**src/rtl/popcount_pkg.sv**
```systemverilog
// ============================================================================
// Module      : popcount_pkg
// Description : Shared state encoding and count-width helper for popcount_seq.
// Revision    : 1.0 - initial release
// ============================================================================
`default_nettype none

package popcount_pkg;

   typedef enum logic [1:0] {
      ST_IDLE = 2'd0,
      ST_RUN  = 2'd1,
      ST_DONE = 2'd2
   } state_t;

   // Bits needed to hold a count from 0 up to and including w.
   function automatic int cw_of(input int w);
      return $clog2(w + 1);
   endfunction

endpackage

`default_nettype wire

```
**src/rtl/nib_ones4.sv**
```systemverilog
// ============================================================================
// Module      : nib_ones4
// Description : Combinational ones-count of a 4-bit nibble (0..4).
// Revision    : 1.0 - initial release
// ============================================================================
`default_nettype none

module nib_ones4 (
   input  logic [3:0] nib,
   output logic [2:0] ones
);

   assign ones = {2'b00, nib[0]} + {2'b00, nib[1]} + {2'b00, nib[2]} + {2'b00, nib[3]};

endmodule

`default_nettype wire

```
**src/rtl/popcount_seq.sv**
```systemverilog
// ============================================================================
// Module      : popcount_seq
// Description : Sequential popcount, one nibble per cycle, valid/ready I/O.
// Revision    : 1.0 - initial release
// ============================================================================
`default_nettype none

module popcount_seq
   import popcount_pkg::*;
#(
   parameter  int WIDTH = 32,
   localparam int NIBS  = WIDTH / 4,
   localparam int CW    = cw_of(WIDTH)
) (
   input  logic          clk,
   input  logic          rst,
   input  logic          in_valid,
   input  logic [WIDTH-1:0] in_data,
   output logic          in_ready,
   input  logic          abort,
   output logic          out_valid,
   input  logic          out_ready,
   output logic [CW-1:0] out_count,
   output logic          out_all_ones,
   output logic          out_parity
);

   localparam int IW = (NIBS > 1) ? $clog2(NIBS) : 1;
   localparam logic [IW-1:0] c_last_idx = IW'(NIBS - 1);
   localparam logic [CW-1:0] c_full     = CW'(WIDTH);

   state_t           r_state;
   state_t           w_next;
   logic [WIDTH-1:0] r_shift;
   logic [CW-1:0]    r_acc;
   logic [IW-1:0]    r_idx;
   logic [2:0]       w_nib_ones;

   // A single nibble counter is shared across all steps of a job.
   nib_ones4 u_nib (
      .nib  (r_shift[3:0]),
      .ones (w_nib_ones)
   );

   always_comb begin
      w_next = r_state;
      case (r_state)
         ST_IDLE: if (in_valid)             w_next = ST_RUN;
         ST_RUN:  if (r_idx == c_last_idx)  w_next = ST_DONE;
         ST_DONE: if (out_ready)            w_next = ST_IDLE;
         default:                           w_next = ST_IDLE;
      endcase
      if (abort) w_next = ST_IDLE;
   end

   always_ff @(posedge clk or posedge rst) begin
      if (rst) begin
         r_state <= ST_IDLE;
         r_shift <= '0;
         r_acc   <= '0;
         r_idx   <= '0;
      end else begin
         r_state <= w_next;
         if (abort) begin
            r_acc <= '0;
            r_idx <= '0;
         end else begin
            case (r_state)
               ST_IDLE: if (in_valid) begin
                  r_shift <= in_data;
                  r_acc   <= '0;
                  r_idx   <= '0;
               end
               ST_RUN: begin
                  r_acc   <= r_acc + {{(CW-3){1'b0}}, w_nib_ones};
                  r_shift <= r_shift >> 4;
                  r_idx   <= r_idx + IW'(1);
               end
               default: ;
            endcase
         end
      end
   end

   assign in_ready     = (r_state == ST_IDLE);
   assign out_valid    = (r_state == ST_DONE);
   assign out_count    = r_acc;
   assign out_all_ones = (r_acc == c_full);
   assign out_parity   = r_acc[0];

endmodule

`default_nettype wire
```
**config.mk**
```make
export PLATFORM = ihp-sg13g2
export DESIGN_NAME = popcount_seq
export DESIGN_NICKNAME = d
export VERILOG_FILES = /design/src/rtl/popcount_pkg.sv /design/src/rtl/nib_ones4.sv /design/src/rtl/popcount_seq.sv
export SDC_FILE = /design/constraint.sdc
export NUM_CORES = 1
export LEC_CHECK = 0
export BUFFER_PORTS_ARGS = -buffer_cell sg13g2_buf_2
export CAP_MARGIN = 40
export CORE_MARGIN = 25
export CORE_UTILIZATION = 40
export DETAILED_ROUTE_END_ITERATION = 7
export PLACE_DENSITY_LB_ADDON = 0.3
export SLEW_MARGIN = 10
export SYNTH_ARGS = -nofsm -noshare
export SYNTH_HDL_FRONTEND = slang
export SYNTH_SLANG_ARGS = --single-unit
export TNS_END_PERCENT = 1
```
**constraint.sdc**
```tcl
create_clock -name clk -period 1.1 [get_ports clk]
set_input_delay 0.22 -clock clk [delete_from_list [all_inputs] [get_ports clk]]
set_output_delay 0.22 -clock clk [all_outputs]
set_load 0.01 [all_outputs]
```
==> run_results.csv, run 1 <==
group,metric,value,unit
hold_path,hold_end,"r_shift[31]",
die,core_area,10000,sq um
timing,fin_ws,0.0674,ns
critical_path,reg2reg_slack,0.07,ns
timing,hold_viol,0,
clock_tree,cts_buffers,9,
die,rows,26,
finish,layout-drive-gt1-share,29.7,%
power,seqPwrFrac,65.9,%
die,die_w,152,um
finish,areaGrowthSynthToFinish,17.9,%
clock_tree,hold_buffers,0,
timing,timing.fmax,968,MHz
clock_tree,clk_latency,0.23,ns
placement,placed_cells,286,
placement,place_ws,0.0497,ns
logic_synthesis,synth.most_common_cell,"mux2_1",
power,power_density,801,nW/um^2
clock_tree,cts_setup_buffers,0,
die,nWellTaps,0,
drt,route.detailed.wl_per_inst,25.9,um
power,p_int,3160,uW
placement,place_area,4730,sq um
logic_synthesis,syn-instance-count,222,
status,status,"complete, no violations",
logic_synthesis,synth_top_area_share,50.4,%
finish,final_area,4930,sq um
grt,grt_pass1_vias,1886,
critical_path,crit_fanout,8,
logic_synthesis,ys_ff_latch,43,
clock_tree,root_buffer,"buf_4",
power,p_sw_share,19.9,%
grt,grt_usage,4.60,%
finish,stdcell_count,300,
power,ir_drop,9.99,mV
hold_path,hp-start,"in_data[31]",
logic_synthesis,syn-num-nets,259,
timing,finalCritPeriodShare,93.9,%
critical_path,cp-end-kind,"flip-flop",
power,clkPwrFrac,16.9,%
timing,finalSetupViolCount,0,
grt,grt_pass1_wl,12000,um
grt,grt_remaining_overflow,0,
clock_tree,clockBufferDepth,2,
power,switchingPower,785,uW
flow_run,drv_cap,0,
finish,fill_cells,585,
die,die_h,152,um
critical_path,cp-start-kind,"flip-flop",
hold_path,hold_depth,3,
clock_tree,cts_htree_levels,3,
hold_path,min_path_type,"input port to flip-flop",
critical_path,crit_type,"flip-flop to flip-flop",
drt,first_iter_violations,76,
placement,place.gp.congestion,0.470,
logic_synthesis,synth.distinct_cells,30,
finish,nNetsFinal,334,
timing,max_slew_margin,90.6,%
clock_tree,cts_tree,"done",
die,ios,47,
critical_path,ff2ff_path_depth,6,
finish,fin_util,49.3,%
timing,finClkSkew,0.00577,ns
clock_tree,path_clk_slew,0.05,ns
drt,viasPerCell,5.84,
logic_synthesis,syn_area,4180,sq um
timing,slew_violations,0,
power,leakage,0.346,uW
drt,num_vias,1753,
finish,diodes,0,
placement,dp_hpwl,6190,um
critical_path,crit_chain,"a21oi_1 > o21ai_1 > a221oi_1 > buf_2 > or4_1 > nand3_1",
drt,postRouteAntennaNets,0,
critical_path,crit_required,1.21,ns
timing,drv_fanout,0,
critical_path,cpPeakStageDelay,0.22,ns
logic_synthesis,ys_warn_count,1,
die,die-area,23200,sq um
logic_synthesis,syn_area_per_cell,18.8,sq um
logic_synthesis,synth.largest_area_cell,"dfrbpq_1",
power,p_comb_share,17.2,%
placement,numPortBuffers,46,
grt,grt_max_degree,9,
timing,min_period,1.03,ns
drt,firstDrtPassIters,4,
logic_synthesis,synthTopCellsByCount,"45 x mux2_1, 43 x dfrbpq_1, 24 x o21ai_1, 19 x a21oi_1, 15 x nor2_1",
die,initial_core_util,41.8,%
logic_synthesis,ys_top_cells_by_area,"dfrbpq_1 50%, mux2_1 20%, o21ai_1 5.2%",
logic_synthesis,synth_flop_cell,"dfrbpq_1",
critical_path,r2r-end,"out_count[5]",
drt,drt_wl_total,7780,um
logic_synthesis,ys_seq_area_share,50.4,%
critical_path,r2r_start,"r_shift[1]",
drt,route.detailed.drc,0,
grt,antenna_found_initial,0,
clock_tree,cts.sinks,43,
critical_path,cp_slowest_cell,"dfrbpq_1",
critical_path,cp.arrival,1.15,ns
timing,worst_pin_slew,0.236,ns
## stage by stage
stage	setup TNS (ns)	total power, uW	hold WS [ns]
final	0	3950	0.152
after floorplan	0	3100	0.273
after global placement	0	3270	0.295
after detailed placement	0	3300	0.295
after global routing	-0.00630	4130	0.124
after CTS	0	3970	0.141
## flip-flops by register name, indices dropped and copies added (netlist names)
signal / count
r_state: 2
out_count: 6
r_shift: 32
r_idx: 3
## critical path: cells and delay by family (launching register included)
kind	cells	cell delay [ns]
flip-flops	1	0.22
AO/OA/AOI/OAI	3	0.30
AND/OR/NAND/NOR	2	0.26
buffers and inverters	1	0.14
## how the worst max path moves through the flow
stage,startpoint,endpoint,slack (ns)
after floorplan,r_shift[2],out_count[5],0.12
after global placement,in_valid,r_shift[30],0.06
after detailed placement,in_valid,r_shift[28],0.05
after CTS,out_count[0],out_all_ones,0.02
after global routing,out_count[1],out_all_ones,-0.006
final,r_shift[1],out_count[5],0.07
## power by group through the flow
stage	clock, uW	combinational [uW]	sequential [uW]
2_1_floorplan	0	517	2590
3_3_place_gp	0	656	2610
3_5_place_dp	0	676	2620
4_1_cts	695	683	2590
5_1_grt	759	748	2630
6_report	667	680	2600
## cell families after synthesis
kind of cell	after synthesis	synth area share (%)
buffers and inverters	26	5.77
AOI/OAI and AO/OA	46	10.3
DFF	43	50.4
and+or+nand+nor	58	12.5
xor gates and xnor gates	3	1.04
muxes	46	20.0
## repair_timing
action                     CTS  global route
hold endpoints to repair     0             0
resized for setup            2            11
pin swaps                    0             1
setup endpoints to repair    1            21
## layer usage
layer,routed length (um),track usage (%)
Metal2,4580,12.3
Metal3,3100,6.74
Metal4,95,0
Metal5,0,0
## final cells by class
cell class | instances | area, sq um | area share [%]
clock buffer | 9 | 131 | 2.65
multi-input combinational | 153 | 1850 | 37.5
sequential | 43 | 2120 | 43.0
clock inverter | 5 | 27.2 | 0.552
inverter | 12 | 68.9 | 1.40
timing repair buffer | 78 | 733 | 14.9
## placed cells by master, fill, tap and decap left out, types with 5 or more instances in the layout
master	count
buf_2	58
mux2_1	45
dfrbpq_1	36
o21ai_1	24
a21oi_1	19
inv_1	15
nor2_1	15
buf_1	14
buf_4	13
nand2_1	8
nand3_1	8
dfrbpq_2	7
and2_1	5
(Power assumes the default switching activity.)
==> inputs of run 2 (changes only) <==
SYNTH_HIERARCHICAL = 1   (was unset)
==> run_results.csv, run 2 <==
group,metric,value,unit
logic_synthesis,ys_seq_area_share,49.8,%
placement,numPortBuffers,46,
drt,dr_wl_metal3,3230,um
critical_path,cp_slowest_cell,"a221oi_1",
critical_path,cp-start-kind,"flip-flop",
hold_path,hold_end,"r_state[1]",
logic_synthesis,syn-instance-count,214,
finish,areaGrowthSynthToFinish,17.7,%
drt,route.detailed.wl_per_inst,24.3,um
placement,place_ws,-0.124,ns
logic_synthesis,muxShareOfSynthArea,21.0,%
timing,hold_viol,0,
die,die_w,153,um
finish,nNetsFinal,334,
grt,grt_pass1_wl,11600,um
drt,first_iter_violations,114,
die,ios,47,
clock_tree,root_buffer,"buf_4",
grt,grt_pass1_vias,1827,
finish,diodes,0,
critical_path,crit_required,1.20,ns
status,status,"finished with violations",
finish,fill_cells,591,
die,nWellTaps,0,
finish,final_common_cell,"buf_2",
critical_path,ff2ff_path_depth,7,
timing,slew_violations,0,
logic_synthesis,synth_comb_area_leader,"multiplexers",
logic_synthesis,syn_area_per_cell,19.8,sq um
clock_tree,cts.sinks,43,
placement,dp_hpwl,5840,um
hold_path,hp-start,"abort",
critical_path,cp-end-kind,"flip-flop",
drt,viasPerCell,5.74,
die,rows,26,
timing,fin_ws,-0.113,ns
placement,placed_cells,285,
timing,timing.fmax,824,MHz
timing,rsz0062_at_grt,"true",
timing,finalCritPeriodShare,110,%
die,initial_core_util,42.1,%
drt,dr_wl_metal4,100,um
finish,top_register,"r_shift",
finish,layout_common_cells,"54 x buf_2, 48 x mux2_1, 41 x dfrbpq_1, 24 x buf_1",
clock_tree,cts_htree_levels,3,
clock_tree,path_clk_slew,0.04,ns
critical_path,crit_type,"flip-flop to flip-flop",
finish,layout-drive-gt1-share,27.3,%
grt,antenna_found_initial,0,
drt,postRouteAntennaNets,0,
logic_synthesis,synthTopCellsByCount,"48 x mux2_1, 43 x dfrbpq_1, 15 x nor2_1, 14 x a21oi_1, 14 x o21ai_1",
timing,finalSetupViolCount,5,
finish,largest_reg_flops,32,
critical_path,crit_chain,"and2_1 > and3_2 > nor3_2 > or2_1 > a221oi_1 > nor4_1 > o21ai_1",
logic_synthesis,synth_xor_area_share,1.71,%
clock_tree,clockBufferDepth,2,
drt,drt_wl_total,7300,um
logic_synthesis,synth.largest_area_cell,"dfrbpq_1",
critical_path,r2r_start,"r_shift[3]",
clock_tree,cts_buffers,9,
drt,route.detailed.drc,0,
logic_synthesis,syn-num-nets,251,
logic_synthesis,synth.distinct_cells,34,
finish,stdcell_count,300,
timing,max_slew_margin,89.6,%
power,power_density,816,nW/um^2
drt,highest_layer,"Metal4",
timing,setup_tns,-0.364,ns
logic_synthesis,synth_flop_cell,"dfrbpq_1",
critical_path,cpPeakStageDelay,0.24,ns
clock_tree,clk_latency,0.22,ns
hold_path,min_path_type,"input port to flip-flop",
logic_synthesis,ys_ff_latch,43,
logic_synthesis,syn_area,4230,sq um
logic_synthesis,ys_top_cells_by_area,"dfrbpq_1 50%, mux2_1 21%, a21oi_1 3.0%",
logic_synthesis,synth_simple_gate_area_share,13.2,%
drt,wl_metal2,3970,um
placement,place.gp.congestion,0.506,
logic_synthesis,ys_warn_count,4,
logic_synthesis,synth_top_area_share,49.8,%
flow_run,drv_cap,0,
critical_path,cp.arrival,1.31,ns
timing,finClkSkew,0.00389,ns
die,die_h,153,um
drt,num_vias,1721,
critical_path,reg2reg_slack,-0.11,ns
power,ir_drop,5.05,mV
status,violations,"setup timing",
logic_synthesis,synth.most_common_cell,"mux2_1",
critical_path,crit_fanout,5,
clock_tree,hold_buffers,0,
logic_synthesis,synth_compound_area_share,7.76,%
critical_path,r2r-end,"out_count[5]",
die,core_area,10000,sq um
clock_tree,cts_tree,"done",
grt,grt_max_degree,9,
die,die-area,23400,sq um
power,leakage,0.345,uW
drt,firstDrtPassIters,4,
grt,grt_remaining_overflow,0,
hold_path,hold_depth,2,
timing,min_period,1.21,ns
grt,grt_usage,4.39,%
timing,drv_fanout,0,
timing,worst_pin_slew,0.260,ns
run 2: power by group:
group | internal, uW | switching [uW]
combinational | 454 | 333
sequential | 2490 | 137
clock | 314 | 331
run 2: what timing repair did:
| item | CTS | global route |
|---|---|---|
| setup endpoints to repair | 5 | 15 |
| setup buffers | 1 | 0 |
| pin swaps | 5 | 6 |
| resized for setup | 2 | 2 |
run 2: stage by stage:
stage | utilization (%) | area (sq um) | hold slack, ns | power (uW)
6_report | 49.6 | 4980 | 0.144 | 4060
5_1_grt | 49.6 | 4980 | 0.126 | 4260
4_1_cts | 49.5 | 4980 | 0.140 | 4090
3_5_place_dp | 47.9 | 4810 | 0.301 | 3430
3_3_place_gp | 47.9 | 4810 | 0.295 | 3410
2_1_floorplan | - | 4230 | 0.279 | 3170
run 2: kinds of logic (layout without fill, tap and decap cells):
logic type | after synthesis | after routing
AND/OR/NAND/NOR | 59 | 59
flip-flops | 43 | 43
XOR/XNOR | 5 | 5
buffers and inverters | 24 | 110
multiplexers | 49 | 49
AO/OA/AOI/OAI | 34 | 34
run 2: cell type report:
cell class              instances  area, sq um  area share, %
flip-flops and latches         43         2110           42.4
repair buffers                 85          802           16.1
inverters                      11         61.7           1.24
multi-input cells             147         1850           37.1
clock buffers                   9          131           2.62
clock inverters                 5         27.2          0.546
run 2: worst max path at each step:
stage / start / end / slack, ns / cells past startpoint
CTS: r_shift[3] / out_count[5] / -0.11 / 7
floorplan: r_shift[2] / out_count[5] / -0.03 / 7
global placement: r_shift[2] / out_count[3] / -0.05 / 7
detailed placement: r_shift[3] / out_count[3] / -0.12 / 7
finish: r_shift[3] / out_count[5] / -0.11 / 7
global route: r_shift[3] / out_count[3] / -0.20 / 7
run 2: per-layer routing:
layer   GRT usage (%)  vias up
Metal1              -      957
Metal2           10.7      743
Metal3           7.24       21
Metal4              0        0
Metal5              0        -
run 2: worst max-delay path, delay by kind of cell (launching register included):
kind | cells | cell delay [ns]
AND/OR/NAND/NOR | 5 | 0.54
flip-flops | 1 | 0.21
AO/OA/AOI/OAI | 2 | 0.34
